==> src/rtl/gpu_pkg.sv <==
// Shared GPU core encodings: scheduler stages and LSU per-thread states.
package gpu_pkg;

    typedef enum logic [2:0] {
        CORE_IDLE    = 3'd0,
        CORE_FETCH   = 3'd1,
        CORE_DECODE  = 3'd2,
        CORE_REQUEST = 3'd3,
        CORE_WAIT    = 3'd4,
        CORE_EXECUTE = 3'd5,
        CORE_UPDATE  = 3'd6,
        CORE_DONE    = 3'd7
    } core_state_e;

    typedef enum logic [1:0] {
        LSU_IDLE       = 2'd0,
        LSU_REQUESTING = 2'd1,
        LSU_WAITING    = 2'd2,
        LSU_DONE       = 2'd3
    } lsu_state_e;

endpackage

==> src/rtl/lsu_bank_if.sv <==
// Consumer-side read/write handshake between the LSU bank and the memory controller.
interface lsu_bank_if #(
    parameter int THREADS    = 4,
    parameter int ADDR_WIDTH = 8,
    parameter int DATA_WIDTH = 8
);
    logic [THREADS-1:0]                 read_valid;
    logic [THREADS-1:0][ADDR_WIDTH-1:0] read_addr;
    logic [THREADS-1:0]                 read_ready;
    logic [THREADS-1:0][DATA_WIDTH-1:0] read_data;
    logic [THREADS-1:0]                 write_valid;
    logic [THREADS-1:0][ADDR_WIDTH-1:0] write_addr;
    logic [THREADS-1:0][DATA_WIDTH-1:0] write_data;
    logic [THREADS-1:0]                 write_ready;

    // LSU side issues requests
    modport master (
        output read_valid, read_addr, write_valid, write_addr, write_data,
        input  read_ready, read_data, write_ready
    );

    // Memory controller side services them
    modport slave (
        input  read_valid, read_addr, write_valid, write_addr, write_data,
        output read_ready, read_data, write_ready
    );
endinterface

==> src/rtl/lsu_thread.sv <==
// Single-thread LSU: IDLE -> REQUESTING -> WAITING -> DONE, plus request/result registers.
module lsu_thread
    import gpu_pkg::*;
#(
    parameter int ADDR_WIDTH = 8,
    parameter int DATA_WIDTH = 8
) (
    input  logic                  clk,
    input  logic                  rst,
    input  logic                  enable,
    input  logic                  thread_enable,
    input  core_state_e           core_state,
    input  logic                  mem_read_enable,
    input  logic                  mem_write_enable,
    input  logic [DATA_WIDTH-1:0] rs,
    input  logic [DATA_WIDTH-1:0] rt,
    output logic [1:0]            lsu_state,
    output logic [DATA_WIDTH-1:0] lsu_out,
    output logic                  read_valid,
    output logic [ADDR_WIDTH-1:0] read_addr,
    input  logic                  read_ready,
    input  logic [DATA_WIDTH-1:0] read_data,
    output logic                  write_valid,
    output logic [ADDR_WIDTH-1:0] write_addr,
    output logic [DATA_WIDTH-1:0] write_data,
    input  logic                  write_ready
);
    localparam logic [1:0] S_IDLE = 2'd0;
    localparam logic [1:0] S_REQ  = 2'd1;
    localparam logic [1:0] S_WAIT = 2'd2;
    localparam logic [1:0] S_DONE = 2'd3;

    // Valid is raised on entry to REQUESTING so it is visible during that cycle;
    // ready is only honoured in WAITING, and only for the direction in flight.
    always_ff @(posedge clk) begin
        if (rst) begin
            lsu_state   <= S_IDLE;
            lsu_out     <= '0;
            read_valid  <= 1'b0;
            read_addr   <= '0;
            write_valid <= 1'b0;
            write_addr  <= '0;
            write_data  <= '0;
        end else if (enable) begin
            case (lsu_state)
                S_IDLE: begin
                    if (thread_enable && core_state == CORE_REQUEST &&
                        (mem_read_enable || mem_write_enable)) begin
                        lsu_state <= S_REQ;
                        // Both enables set is an illegal decode: treat it as a load.
                        if (mem_read_enable) begin
                            read_valid <= 1'b1;
                            read_addr  <= rs[ADDR_WIDTH-1:0];
                        end else begin
                            write_valid <= 1'b1;
                            write_addr  <= rs[ADDR_WIDTH-1:0];
                            write_data  <= rt;
                        end
                    end
                end
                S_REQ: lsu_state <= S_WAIT;
                S_WAIT: begin
                    if (read_valid && read_ready) begin
                        lsu_out    <= read_data;
                        read_valid <= 1'b0;
                        lsu_state  <= S_DONE;
                    end else if (write_valid && write_ready) begin
                        write_valid <= 1'b0;
                        lsu_state   <= S_DONE;
                    end
                end
                S_DONE: begin
                    if (core_state == CORE_UPDATE) lsu_state <= S_IDLE;
                end
                default: lsu_state <= S_IDLE;
            endcase
        end
    end
endmodule

==> src/rtl/lsu_bank.sv <==
// Per-core LSU bank: one independent lsu_thread per thread slot plus the all_done reduction.
module lsu_bank
    import gpu_pkg::*;
#(
    parameter int THREADS    = 4,
    parameter int ADDR_WIDTH = 8,
    parameter int DATA_WIDTH = 8
) (
    input  logic                              clk,
    input  logic                              rst,
    input  logic                              enable,
    input  logic [THREADS-1:0]                thread_enable,
    input  core_state_e                       core_state,
    input  logic                              mem_read_enable,
    input  logic                              mem_write_enable,
    input  logic [THREADS-1:0][DATA_WIDTH-1:0] rs,
    input  logic [THREADS-1:0][DATA_WIDTH-1:0] rt,
    output logic [THREADS-1:0][1:0]           lsu_state,
    output logic [THREADS-1:0][DATA_WIDTH-1:0] lsu_out,
    output logic                              all_done,
    lsu_bank_if.master                        bus
);
    logic [THREADS-1:0]                 rd_valid;
    logic [THREADS-1:0][ADDR_WIDTH-1:0] rd_addr;
    logic [THREADS-1:0]                 wr_valid;
    logic [THREADS-1:0][ADDR_WIDTH-1:0] wr_addr;
    logic [THREADS-1:0][DATA_WIDTH-1:0] wr_data;

    assign bus.read_valid  = rd_valid;
    assign bus.read_addr   = rd_addr;
    assign bus.write_valid = wr_valid;
    assign bus.write_addr  = wr_addr;
    assign bus.write_data  = wr_data;

    for (genvar t = 0; t < THREADS; t++) begin : g_thread
        lsu_thread #(
            .ADDR_WIDTH(ADDR_WIDTH),
            .DATA_WIDTH(DATA_WIDTH)
        ) u_thread (
            .clk              (clk),
            .rst              (rst),
            .enable           (enable),
            .thread_enable    (thread_enable[t]),
            .core_state       (core_state),
            .mem_read_enable  (mem_read_enable),
            .mem_write_enable (mem_write_enable),
            .rs               (rs[t]),
            .rt               (rt[t]),
            .lsu_state        (lsu_state[t]),
            .lsu_out          (lsu_out[t]),
            .read_valid       (rd_valid[t]),
            .read_addr        (rd_addr[t]),
            .read_ready       (bus.read_ready[t]),
            .read_data        (bus.read_data[t]),
            .write_valid      (wr_valid[t]),
            .write_addr       (wr_addr[t]),
            .write_data       (wr_data[t]),
            .write_ready      (bus.write_ready[t])
        );
    end

    // Masked-off threads never block completion; an empty mask reads as done.
    always_comb begin
        all_done = 1'b1;
        for (int t = 0; t < THREADS; t++) begin
            if (thread_enable[t] && lsu_state[t] != LSU_DONE) all_done = 1'b0;
        end
    end
endmodule

==> src/flat_wrapper.sv <==
// flat-port wrapper written by rule: the top's interface ports become plain ports
module lsu_bank_flat import gpu_pkg::*;
#(
    parameter int THREADS    = 4,
    parameter int ADDR_WIDTH = 8,
    parameter int DATA_WIDTH = 8
)
  (clk, rst, enable, thread_enable, core_state, mem_read_enable, mem_write_enable, rs, rt, lsu_state, lsu_out, all_done, bus_read_valid, bus_read_addr, bus_write_valid, bus_write_addr, bus_write_data, bus_read_ready, bus_read_data, bus_write_ready);
  lsu_bank_if #(.THREADS(THREADS), .ADDR_WIDTH(ADDR_WIDTH), .DATA_WIDTH(DATA_WIDTH)) bus_i ();
  input  logic clk;
  input  logic rst;
  input  logic enable;
  input  logic [THREADS-1:0] thread_enable;
  input  core_state_e core_state;
  input  logic mem_read_enable;
  input  logic mem_write_enable;
  input  logic [THREADS-1:0][DATA_WIDTH-1:0] rs;
  input  logic [THREADS-1:0][DATA_WIDTH-1:0] rt;
  output logic [THREADS-1:0][1:0] lsu_state;
  output logic [THREADS-1:0][DATA_WIDTH-1:0] lsu_out;
  output logic all_done;
  output wire logic [$bits(bus_i.read_valid)-1:0] bus_read_valid;
  output wire logic [$bits(bus_i.read_addr)-1:0] bus_read_addr;
  output wire logic [$bits(bus_i.write_valid)-1:0] bus_write_valid;
  output wire logic [$bits(bus_i.write_addr)-1:0] bus_write_addr;
  output wire logic [$bits(bus_i.write_data)-1:0] bus_write_data;
  input wire logic [$bits(bus_i.read_ready)-1:0] bus_read_ready;
  input wire logic [$bits(bus_i.read_data)-1:0] bus_read_data;
  input wire logic [$bits(bus_i.write_ready)-1:0] bus_write_ready;
  assign bus_read_valid = bus_i.read_valid;
  assign bus_read_addr = bus_i.read_addr;
  assign bus_write_valid = bus_i.write_valid;
  assign bus_write_addr = bus_i.write_addr;
  assign bus_write_data = bus_i.write_data;
  assign bus_i.read_ready = bus_read_ready;
  assign bus_i.read_data = bus_read_data;
  assign bus_i.write_ready = bus_write_ready;
  lsu_bank #(.THREADS(THREADS), .ADDR_WIDTH(ADDR_WIDTH), .DATA_WIDTH(DATA_WIDTH)) u_core (.clk(clk), .rst(rst), .enable(enable), .thread_enable(thread_enable), .core_state(core_state), .mem_read_enable(mem_read_enable), .mem_write_enable(mem_write_enable), .rs(rs), .rt(rt), .lsu_state(lsu_state), .lsu_out(lsu_out), .all_done(all_done), .bus(bus_i));
endmodule
==> config.mk <==
export PLATFORM = ihp-sg13g2
export DESIGN_NAME = lsu_bank_flat
export DESIGN_NICKNAME = d
export VERILOG_FILES = /design/src/rtl/gpu_pkg.sv /design/src/rtl/lsu_bank_if.sv /design/src/rtl/lsu_thread.sv /design/src/rtl/lsu_bank.sv /design/src/flat_wrapper.sv
export SDC_FILE = /design/constraint.sdc
export NUM_CORES = 1
export LEC_CHECK = 0
export BUFFER_PORTS_ARGS = -buffer_cell sg13g2_buf_1
export CELL_PAD_IN_SITES_DETAIL_PLACEMENT = 0
export CELL_PAD_IN_SITES_GLOBAL_PLACEMENT = 1
export CORE_MARGIN = 20
export CORE_UTILIZATION = 40
export CTS_BUF_LIST = sg13g2_buf_8 sg13g2_buf_16
export DETAILED_ROUTE_END_ITERATION = 8
export PLACE_DENSITY = 0.92
export SLEW_MARGIN = 5
export SYNTH_ARGS = -nofsm -noshare
export SYNTH_HDL_FRONTEND = slang
export SYNTH_SLANG_ARGS = --single-unit
==> constraint.sdc <==
create_clock -name clk -period 2.7 [get_ports clk]
set_input_delay 0.27 -clock clk [delete_from_list [all_inputs] [get_ports clk]]
set_output_delay 0.27 -clock clk [all_outputs]
set_load 0.05 [all_outputs]
After elaboration in Yosys (flattened, before gate mapping):

Cells that the tools add are included.

* input port bits: 116
* logic and storage cells: 183
* register bits after elaboration: 144

* equal/unequal tests: 50
* mux-type cells: 51
* bitwise operators: 1
* reductions and logical operators: 53

Operator list (number)
* $ne A2 B2 Y1 const B: 29
* $reduce_and A4 Y1: 12
* $pmux W2 S4: 4
* $mux W1: 26
* $mux W2: 13
* $reduce_and A6 Y1: 4
* $logic_and A1 B1 Y1: 20
* $reduce_and A5 Y1: 4
* $eq A2 B2 Y1 const B: 8
* $pmux W1 S2: 8
* $ne A3 B3 Y1 const B: 4
* $reduce_and A3 Y1: 4
* $eq A2 B1 Y1 const B: 4
* $logic_not A2 Y1: 4
* $reduce_bool A2 Y1: 4
* $ne A2 B1 Y1 const B: 3
* $eq A3 B2 Y1 const B: 1
* $eq A3 B3 Y1 const B: 1
* $logic_or A1 B1 Y1: 1
* $not A1 Y1: 1

Longest topological paths before layout:

Gate-level depths: netlist of run 1.

* word-level depth: 6
* depth in mapped cells: 7
* mapped depth without buffers: 4

Cells and area by module:

From an unflattened synthesis of run 1, not the netlist that was laid out.

* cells, all modules: 723
* area, all modules: 12466.5 um^2

By module, submodules not included
* lsu_thread: area each 3099.0 um^2, cells each 179, instances 4, sequential area each 1763.6 um^2
* lsu_bank: area each 70.7 um^2, cells each 7, instances 1, sequential area each 0.0 um^2

Worst setup path before layout of run 1:

No wires, ideal clock.

* path type: register -> output
* from: reg u_core.g_thread[1].u_thread.lsu_state[1]
* to: out all_done
* stages on the path, launching flop included: 5
* arrival: 0.857 ns
* buffers on the path: 1
* slack: 1.573 ns
* required time: 2.430 ns
* cells stage by stage: dfrbpq_1 -> buf_4 -> nand2_1 -> a22oi_1 -> and2_1

* word-level cells in the longest chain between the ends: 5

Ends and longest elaborated chain
* from (decl): RTL line lsu_thread.sv:17 `output logic [1:0] lsu_state,`
* from (signal assigned): RTL line lsu_thread.sv:37 `lsu_state <= S_IDLE;`
* from (signal assigned): RTL line lsu_thread.sv:49 `lsu_state <= S_REQ;`
* from (signal assigned): RTL line lsu_thread.sv:61 `S_REQ: lsu_state <= S_WAIT;`
* $ne A2 B2 Y1: RTL line lsu_bank.sv:66 `if (thread_enable[t] && lsu_state[t] != LSU_DONE) all_done = 1'b0;`
* $logic_and A1 B1 Y1: RTL line lsu_bank.sv:66
* $mux W1 (3 in a row): RTL line lsu_bank.sv:66
* to (decl): RTL line flat_wrapper.sv:21 `output logic all_done;`

Every way passes these cells.

Final worst setup path of run 1:

* from: reg u_core.g_thread[0].u_thread.lsu_state[0]
* to: reg u_core.g_thread[0].u_thread.read_addr[5]

* word-level cells in the longest chain between the ends: 2

Ends and longest elaborated chain
* from (decl): RTL line lsu_thread.sv:17
* from (signal assigned): RTL line lsu_thread.sv:37
* from (signal assigned): RTL line lsu_thread.sv:49
* from (signal assigned): RTL line lsu_thread.sv:61
* $logic_not A2 Y1: RTL line lsu_thread.sv:45 `case (lsu_state)`
* $reduce_and A4 Y1 (no line)
* to (signal assigned): RTL line lsu_thread.sv:53 `read_addr <= rs[ADDR_WIDTH-1:0];`
* to (decl): RTL line lsu_thread.sv:20 `output logic [ADDR_WIDTH-1:0] read_addr,`

Every way passes these cells.
A chain may end at the register's enable or synchronous reset.

==> impl_metrics.py, run 1 <==
metrics = {
    "yosys": {
        "synth_top_area_share_pct": 55.1,
        "synthMuxAreaShare_pct": 0.567,
        "synth_compound_area_share_pct": 19.1,
        "synth_comb_area_leader": "compound AO/OA/AOI/OAI gates",
        "synthTopCellsByArea": "dfrbpq_1 55%, a21oi_1 9.8%, o21ai_1 7.5%",
        "yosys-top-cells-count": "144 x dfrbpq_1, 138 x a21oi_1, 106 x o21ai_1, 99 x nand3_1, 58 x nand2_1",
        "synth_flop_cell": "dfrbpq_1",
        "ys.warnings.count": 1,
        "synth.most_common_cell": "dfrbpq_1",
        "yosys_register_bits": 144,
        "yosys.cell_types.count": 28,
        "synth_simple_gate_area_share_pct": 16.7,
        "syn-cell-area_um2": 12800,
        "synthXorXnorAreaFrac_pct": 0,
        "synth_top_area_cell": "dfrbpq_1",
        "synth-seq-area-share_pct": 55.1,
        "syn_avg_cell_area_um2": 17.2,
        "syn_inst": 746,
    },
    "cells_and_area": {
        "syn_to_final_growth_pct": 32.9,
        "fillCellCount": 1807,
        "fin_nets": 1329,
        "drive_above_1_share_pct": 5.05,
        "n_antenna_cell": 0,
    },
    "setup_path": {
        "rr_startpoint": "u_core.g_thread[0].u_thread.lsu_state[0]",
        "crit_required_ns": 2.93,
        "crit_type": "register to register",
        "crit_arrival_ns": 1.79,
        "cp-startpoint": "u_core.g_thread[0].u_thread.lsu_state[0]",
        "critPathCaptureType": "register",
        "ff2ff_setup_slack_ns": 1.14,
        "cp_max_fo": 8,
        "critPathLaunchType": "register",
    },
    "grt": {
        "grtUsageTotal_pct": 9.29,
        "grt_overflow": 0,
        "grt_max_degree": 17,
        "grt_pass1_vias": 7005,
        "grt_pass1_wl_um": 50800,
        "antenna_found_initial": 0,
    },
    "worst_hold_path": {
        "min_from": "bus_read_data[21]",
        "worst_hold_path_type": "primary input to register",
    },
    "route": {
        "drc": 0,
        "metal2_length_um": 17400,
        "wl_metal4_um": 1220,
        "drt_iter0_drc": 270,
        "drt_first_pass_iters": 4,
        "viasPerCell": 5.44,
        "totalWireLength_um": 33500,
        "wl_metal3_um": 14900,
        "ant_nets": 0,
        "num_vias": 6672,
        "wire_per_inst_um": 27.3,
    },
    "clocking": {
        "numCtsBuffers": 49,
        "clk_pin_slew_ns": 0.03,
        "clock-root-buffer": "buf_8",
        "cts_tree": "built",
        "cts_hold_buf": 0,
        "cts_resized": 0,
        "clk_latency_ns": 0.37,
        "cts_setup_buffers": 0,
        "htree_levels": 5,
        "clock_path_buffers": 3,
        "cts.sinks": 144,
    },
    "floorplan": {
        "die_h_um": 219,
        "coreArea_um2": 31000,
        "die_area_um2": 47900,
        "start_util_pct": 41.2,
        "rows": 46,
        "dieWidth_um": 219,
        "num_io_pins": 261,
        "num_tap_cells": 0,
    },
    "sta": {
        "tns_ns": 0,
        "drv_fanout": 1,
        "setup_violations": 0,
        "clock_skew_ns": 0.00626,
        "maxSlewViolCount": 0,
        "rsz0062_at_grt": "false",
        "min_period_over_period_pct": 57.9,
        "holdWs_ns": 0.0700,
        "maxSlewHeadroom_pct": 85.9,
        "fmax_mhz": 640,
        "period_needed_ns": 1.56,
        "hold_viol_final": 0,
        "tightest_slew_ns": 0.355,
    },
    "run_status": {
        "outcome": "complete, but fails checks",
        "violations": "max-fanout violations",
    },
    "run": {
        "cap_violations": 0,
    },
    "place": {
        "io_buffer_count": 260,
        "gp_congestion": 0.593,
        "dp_hpwl_um": 27000,
    },
    "power_and_ir_drop": {
        "cellLeakagePower_nw": 953,
        "ir_drop_mv": 3.78,
        "total_power_w": 0.00577,
        "p_per_area_nw_per_um2": 339,
    },
}
cell families (layout without fill, tap and decap cells):
family	after synthesis	after routing
AOI/OAI and AO/OA	261	261
and+or+nand+nor	240	240
muxes	4	4
buffers and inverters	96	434
other	1	144
DFF	144	144
placed cells by master (no fill, tap or decap):
cell and count:
buf_1 351, dfrbpq_1 144, tiehi 144, a21oi_1 138
o21ai_1 106, nand3_1 99, nand2_1 58, nand2b_1 33
buf_8 33, inv_1 29, buf_16 16, nor2_1 12
a221oi_1 12, and2_1 6, or3_1 5, nor3_1 5
buf_2 5, nor3_2 4, nor2b_1 4, nand4_1 4
mux2_1 4, a22oi_1 3, nand2_2 3, or2_1 3
a21o_1 2, nand3b_1 2, nor4_2 1, or4_1 1
state kept, by name, indices dropped and copies added, names as in the netlist:
register and flops:
u_core.g_thread.u_thread.write_valid 4, u_core.g_thread.u_thread.write_data 32, u_core.g_thread.u_thread.write_addr 32, u_core.g_thread.u_thread.lsu_out 32, u_core.g_thread.u_thread.lsu_state 8, u_core.g_thread.u_thread.read_addr 32
u_core.g_thread.u_thread.read_valid 4
report_power, final:
| group | internal (W) | total, W | switching (W) |
|---|---|---|---|
| registers | 0.00292 | 0.00293 | 0.0000133 |
| logic | 0.0000757 | 0.000289 | 0.000213 |
| clock network | 0.00177 | 0.00255 | 0.000779 |
critical path: stages, from the launching register on:
cell and delay (ns):
dfrbpq_1 0.25, nor2_1 0.18, and2_1 0.22, buf_1 0.21
buf_1 0.20, buf_1 0.18, nand3_1 0.11, a21oi_1 0.08
final cells by class:
cell class              instances  area [um^2]  area share (%)
flip-flops and latches        144         7050            41.5
multi-input cells             505         4650            27.4
repair buffers                356         2590            15.2
inverters                      13         70.8           0.416
clock buffers                  49         1500            8.84
clock inverters                16         87.1           0.512
tie cells                     144         1050            6.14
metrics by stage:
stage | worst slack (ns) | std cells | util [%] | instance area, um^2
2_1_floorplan | 1.57 | 889 | - | 13800
3_3_place_gp | 1.11 | 1162 | 49.7 | 15400
3_5_place_dp | 1.07 | 1162 | 49.7 | 15400
4_1_cts | 1.12 | 1227 | 54.8 | 17000
5_1_grt | 0.986 | 1227 | 54.8 | 17000
6_report | 1.14 | 1227 | 54.8 | 17000
path summary, 6_finish.rpt:
| path | depth (start not counted) | end |
|---|---|---|
| worst max-delay path | 7 | u_core.g_thread[0].u_thread.read_addr[5] |
| worst max register to register | 7 | u_core.g_thread[0].u_thread.read_addr[5] |
| worst min register to register | 2 | u_core.g_thread[2].u_thread.lsu_out[7] |
| worst min-delay path | 3 | u_core.g_thread[2].u_thread.lsu_out[5] |
metal layers:
layer / part of all wire, % / track usage [%]
Metal5: 0 / 0
Metal4: 3.7 / 0.617
Metal3: 44 / 14.3
Metal2: 52 / 23.3
Power figures use the tool's default switching activity.
==> inputs of run 2 (changes only) <==
- CORE_UTILIZATION: 40 -> 36
- PLACE_DENSITY: 0.92 -> 0.88
- clock period: 2.7 -> 1.33 ns (I/O delays scaled with it)
==> run 2 against run 1 <==
  * The run still ends with max-fanout violations unresolved
  * Largest cell class unchanged
  * Clock power up 100%
  * Critical endpoint is now all_done
  * Non-clock buffer count up 121
  * Final area up 12%
  * First-iteration DRC count up 25%
  * Clock skew up 0.00074 ns
  * Highest routed layer unchanged
==> impl_metrics.py, run 2 (same netlist as run 1, synthesis figures left out) <==
metrics = {
    "run_status": {
        "outcome": "complete, but fails checks",
        "violations": "max-fanout violations",
    },
    "sta": {
        "clock_skew_ns": 0.00700,
        "drv_fanout": 1,
        "tightest_slew_ns": 0.373,
        "hold_viol_final": 0,
        "period_needed_ns": 1.26,
        "maxSlewViolCount": 0,
        "min_period_over_period_pct": 94.7,
        "tns_ns": 0,
        "worst_slack_ns": 0.0708,
        "setup_violations": 0,
        "maxSlewHeadroom_pct": 85.1,
        "fmax_mhz": 794,
    },
    "run": {
        "cap_violations": 0,
    },
    "grt": {
        "grt_pass1_wl_um": 55100,
        "antenna_found_initial": 0,
        "grt_max_degree": 17,
        "grt_pass1_vias": 7686,
        "grt_overflow": 0,
        "grtUsageTotal_pct": 9.31,
    },
    "cells_and_area": {
        "drive_above_1_share_pct": 7.64,
        "fin_nets": 1450,
        "stdcell_count": 1348,
        "syn_to_final_growth_pct": 48.6,
        "multi_input_area_um2": 4660,
        "utilization_pct": 54.6,
        "n_antenna_cell": 0,
        "regArea_um2": 7050,
        "layout_commonest_cell": "buf_1",
        "fillCellCount": 1927,
        "final_cell_mix": "336 x buf_1, 144 x dfrbpq_1, 144 x tiehi",
    },
    "place": {
        "io_buffer_count": 260,
        "post-place-ws_ns": 0.0905,
        "dp_hpwl_um": 28400,
        "gp_congestion": 0.594,
        "dp_cells": 1189,
    },
    "floorplan": {
        "rows": 49,
        "num_io_pins": 261,
        "die_area_um2": 52200,
        "die_h_um": 229,
        "coreArea_um2": 34900,
        "start_util_pct": 36.7,
        "num_tap_cells": 0,
        "dieWidth_um": 229,
    },
    "setup_path": {
        "crit_required_ns": 1.20,
        "cp_slowest_stage_delay_ns": 0.18,
        "critPathCaptureType": "output port",
        "crit_chain": "buf_2 > nand2_1 > a22oi_1 > and2_2 > buf_8",
        "ff2ff_setup_slack_ns": 0.08,
        "reg2reg_depth": 5,
        "crit_arrival_ns": 1.13,
        "cpLargestDelayFamily": "simple AND/OR/NAND/NOR gates",
        "critPathLaunchType": "register",
        "crit_slowest_cell": "dfrbpq_1",
        "cp_max_fo": 7,
        "cp.depth": 5,
        "cp.buffers_inverters": 2,
        "crit_type": "register to output port",
    },
    "clocking": {
        "htree_levels": 5,
        "clock-root-buffer": "buf_8",
        "clk_latency_ns": 0.37,
        "clk_pin_slew_ns": 0.03,
        "cts_setup_buffers": 0,
        "clock_path_buffers": 3,
        "numCtsBuffers": 49,
        "cts.sinks": 144,
        "cts_tree": "built",
    },
    "route": {
        "num_vias": 7353,
        "drc": 0,
        "ant_nets": 0,
        "totalWireLength_um": 37200,
        "wire_per_inst_um": 27.6,
        "drt_iter0_drc": 337,
        "viasPerCell": 5.45,
        "drt_first_pass_iters": 5,
    },
    "power_and_ir_drop": {
        "cellLeakagePower_nw": 1120,
        "total_power_w": 0.0120,
        "ir_drop_mv": 5.97,
        "p_per_area_nw_per_um2": 630,
    },
    "worst_hold_path": {
        "worst_hold_path_type": "primary input to register",
        "holdPathStages": 5,
    },
}
[run 2: cell count changes in the layout (fill, tap and decap cells not counted)]
cell | before | now
buf_1 | 351 | 336
and2_2 | 0 | 1
dlygate4sd3_1 | 0 | 96
and2_1 | 6 | 5
buf_4 | 0 | 8
buf_2 | 5 | 27
buf_8 | 33 | 43
[run 2: what timing repair did]
item / CTS / global route
setup endpoints to repair: 1 / 1
pin swaps: 0 / 1
gates resized for setup: 3 / 6
hold buffers: 96 / 0
endpoints found under the hold margin: 128 / 0
[run 2: power by group]
group	switching (W)	total, W	internal [W]
sequential	0.0000268	0.00595	0.00592
combinational	0.000487	0.000833	0.000346
clock	0.00160	0.00520	0.00360
[run 2: area by class of cell]
| cell class | instances | area share (%) |
|---|---|---|
| Sequential cell | 144 | 37.1 |
| Multi-Input combinational cell | 505 | 24.5 |
| Timing Repair Buffer | 477 | 24.2 |
| Clock inverter | 16 | 0.458 |
| Inverter | 13 | 0.372 |
| Tie cell | 144 | 5.49 |
| Clock buffer | 49 | 7.91 |
[run 2: metrics by stage]
stage	instance area (um^2)	hold slack (ns)
final	19000	0.113
after global routing	19000	0.105
after global placement	15800	0.286
after CTS	19000	0.0873
after floorplan	13800	0.239
after detailed placement	15800	0.290
[run 2: path summary, 6_finish.rpt]
kind / startpoint / to
max reg2reg: u_core.g_thread[0].u_thread.lsu_state[1] / u_core.g_thread[0].u_thread.write_addr[5]
min reg2reg: u_core.g_thread[1].u_thread.read_valid / u_core.g_thread[1].u_thread.read_valid
min: bus_read_ready[1] / u_core.g_thread[1].u_thread.lsu_out[2]
max: u_core.g_thread[0].u_thread.lsu_state[0] / all_done
[run 2: worst register-to-register path, stage by stage, from the launching register on]
cell	delay, ns
dfrbpq_1	0.24
nor2_1	0.18
and2_1	0.26
buf_1	0.21
nand3_1	0.14
a21oi_1	0.08
[run 2: metal layers]
metal	global-route usage, %	routed length [um]	vias up
Metal5	0	0	-
Metal4	0.212	1170	0
Metal3	14.9	16700	182
Metal2	23.0	19400	3393
Metal1	-	-	3778
==> inputs of run 3 (changes only) <==
- CORE_UTILIZATION: 36 -> 40
- PLACE_DENSITY: 0.88 -> 0.92
- clock period: 1.33 -> 1.55 ns (I/O delays scaled with it)
==> run 3 against run 2 <==
  * The run still ends with max-fanout violations unresolved
  * Register-to-register slack better by 0.19 ns
  * Critical endpoint unchanged
  * Clock skew fell by 0.0026 ns
  * Sequential power fell by 14%
  * Cell count down 0.22%
  * Utilization increased by 5.9 points
  * Largest cell class unchanged
  * Clock-buffer cell count is the same
  * Routed wire length decreased by 1.4%
==> impl_metrics.py, run 3 (same netlist as run 1, synthesis figures left out) <==
metrics = {
    "run_status": {
        "outcome": "complete, but fails checks",
        "violations": "max-fanout violations",
    },
    "sta": {
        "maxSlewHeadroom_pct": 83.8,
        "setup_violations": 0,
        "holdWs_ns": 0.0849,
        "tns_ns": 0,
        "worst_slack_ns": 0.140,
        "drv_fanout": 1,
        "min_period_over_period_pct": 91.0,
        "period_needed_ns": 1.41,
        "hold_viol_final": 0,
        "maxSlewViolCount": 0,
        "rsz0062_at_grt": "false",
        "fmax_mhz": 709,
        "clock_skew_ns": 0.00435,
        "tightest_slew_ns": 0.407,
    },
    "setup_path": {
        "crit_slowest_cell": "buf_1",
        "cpLargestDelayFamily": "buffers and inverters",
        "crit_required_ns": 1.39,
        "cp_max_fo": 7,
        "crit_chain": "buf_1 > nand2_1 > a22oi_1 > and2_1 > buf_1",
        "crit_arrival_ns": 1.26,
        "critPathLaunchType": "register",
        "cp_slowest_stage_delay_ns": 0.22,
        "critPathCaptureType": "output port",
        "crit_type": "register to output port",
        "path_common_cell": "buf_1",
        "cp.buffers_inverters": 2,
    },
    "clocking": {
        "htree_levels": 5,
        "clock-root-buffer": "buf_8",
        "cts_resized": 0,
        "cts_setup_buffers": 0,
        "clock_path_buffers": 3,
        "cts.sinks": 144,
        "clk_pin_slew_ns": 0.03,
        "clk_latency_ns": 0.37,
        "numCtsBuffers": 49,
        "cts_tree": "built",
    },
    "cells_and_area": {
        "final_cell_mix": "364 x buf_1, 144 x dfrbpq_1, 144 x tiehi",
        "n_antenna_cell": 0,
        "fillCellCount": 1655,
        "utilization_pct": 60.5,
        "fin_area_um2": 18800,
        "syn_to_final_growth_pct": 46.7,
        "multi_input_area_um2": 4650,
        "layout_commonest_cell": "buf_1",
        "fin_nets": 1447,
        "drive_above_1_share_pct": 5.28,
        "regArea_um2": 7050,
    },
    "power_and_ir_drop": {
        "cellLeakagePower_nw": 882,
        "p_per_area_nw_per_um2": 545,
        "ir_drop_mv": 7.23,
    },
    "floorplan": {
        "coreArea_um2": 31000,
        "num_io_pins": 261,
        "start_util_pct": 41.2,
        "dieWidth_um": 219,
        "die_h_um": 219,
        "rows": 46,
        "num_tap_cells": 0,
        "die_area_um2": 47900,
    },
    "route": {
        "drc": 0,
        "wire_per_inst_um": 27.3,
        "drt_first_pass_iters": 4,
        "viasPerCell": 5.52,
        "drt_iter0_drc": 374,
        "num_vias": 7420,
        "ant_nets": 0,
        "totalWireLength_um": 36700,
    },
    "grt": {
        "antenna_found_initial": 0,
        "grtUsageTotal_pct": 10.1,
        "grt_max_degree": 17,
        "grt_overflow": 0,
        "grt_pass1_wl_um": 55100,
        "grt_pass1_vias": 7668,
    },
    "place": {
        "dpl-instance-area_um2": 15600,
        "post-place-ws_ns": 0.191,
        "io_buffer_count": 260,
        "dp_hpwl_um": 27700,
        "gp_congestion": 0.591,
    },
    "run": {
        "cap_violations": 0,
    },
    "worst_hold_path": {
        "worst_hold_path_type": "primary input to register",
    },
}
-- run 3: path summary, 6_finish.rpt --
check,from,endpoint,slack [ns],depth (start not counted)
hold / removal,rst,u_core.g_thread[2].u_thread.lsu_state[0],0.08,2
setup / recovery,u_core.g_thread[1].u_thread.lsu_state[1],all_done,0.14,5
setup reg to reg,u_core.g_thread[1].u_thread.lsu_state[0],u_core.g_thread[1].u_thread.read_addr[5],0.27,5
hold reg to reg,u_core.g_thread[1].u_thread.read_valid,u_core.g_thread[1].u_thread.read_valid,0.29,2
-- run 3: cell type report --
| cell class | instances | area share (%) |
|---|---|---|
| inverter | 13 | 0.377 |
| sequential | 144 | 37.6 |
| tie | 144 | 5.57 |
| timing repair buffer | 474 | 23.2 |
| clock buffer | 49 | 8.01 |
| multi-input combinational | 505 | 24.8 |
| clock inverter | 16 | 0.464 |
-- run 3: per-layer routing --
layer | part of all wire (%) | GRT usage (%) | wire length [um] | vias up
Metal5 | 0 | 0 | 0 | -
Metal4 | 3.7 | 0.635 | 1370 | 0
Metal3 | 43 | 15.4 | 15900 | 186
Metal2 | 53 | 25.4 | 19400 | 3460
Metal1 | - | - | - | 3774
-- run 3: repair_timing --
action / 4_1_cts / 5_1_grt
hold buffers: 96 / 0
hold endpoints to repair: 127 / 0
setup endpoints to repair: 0 / 0
-- run 3: where the power goes --
part	switching (W)	internal, W
combinational	0.000408	0.000270
clock	0.00136	0.00309
sequential	0.0000227	0.00508
-- run 3: through the flow --
stage	total power (W)	instances
CTS	0.0103	1345
finish	0.0102	1345
global route	0.0105	1345
floorplan	0.00549	889
detailed placement	0.00565	1184
global placement	0.00565	1184
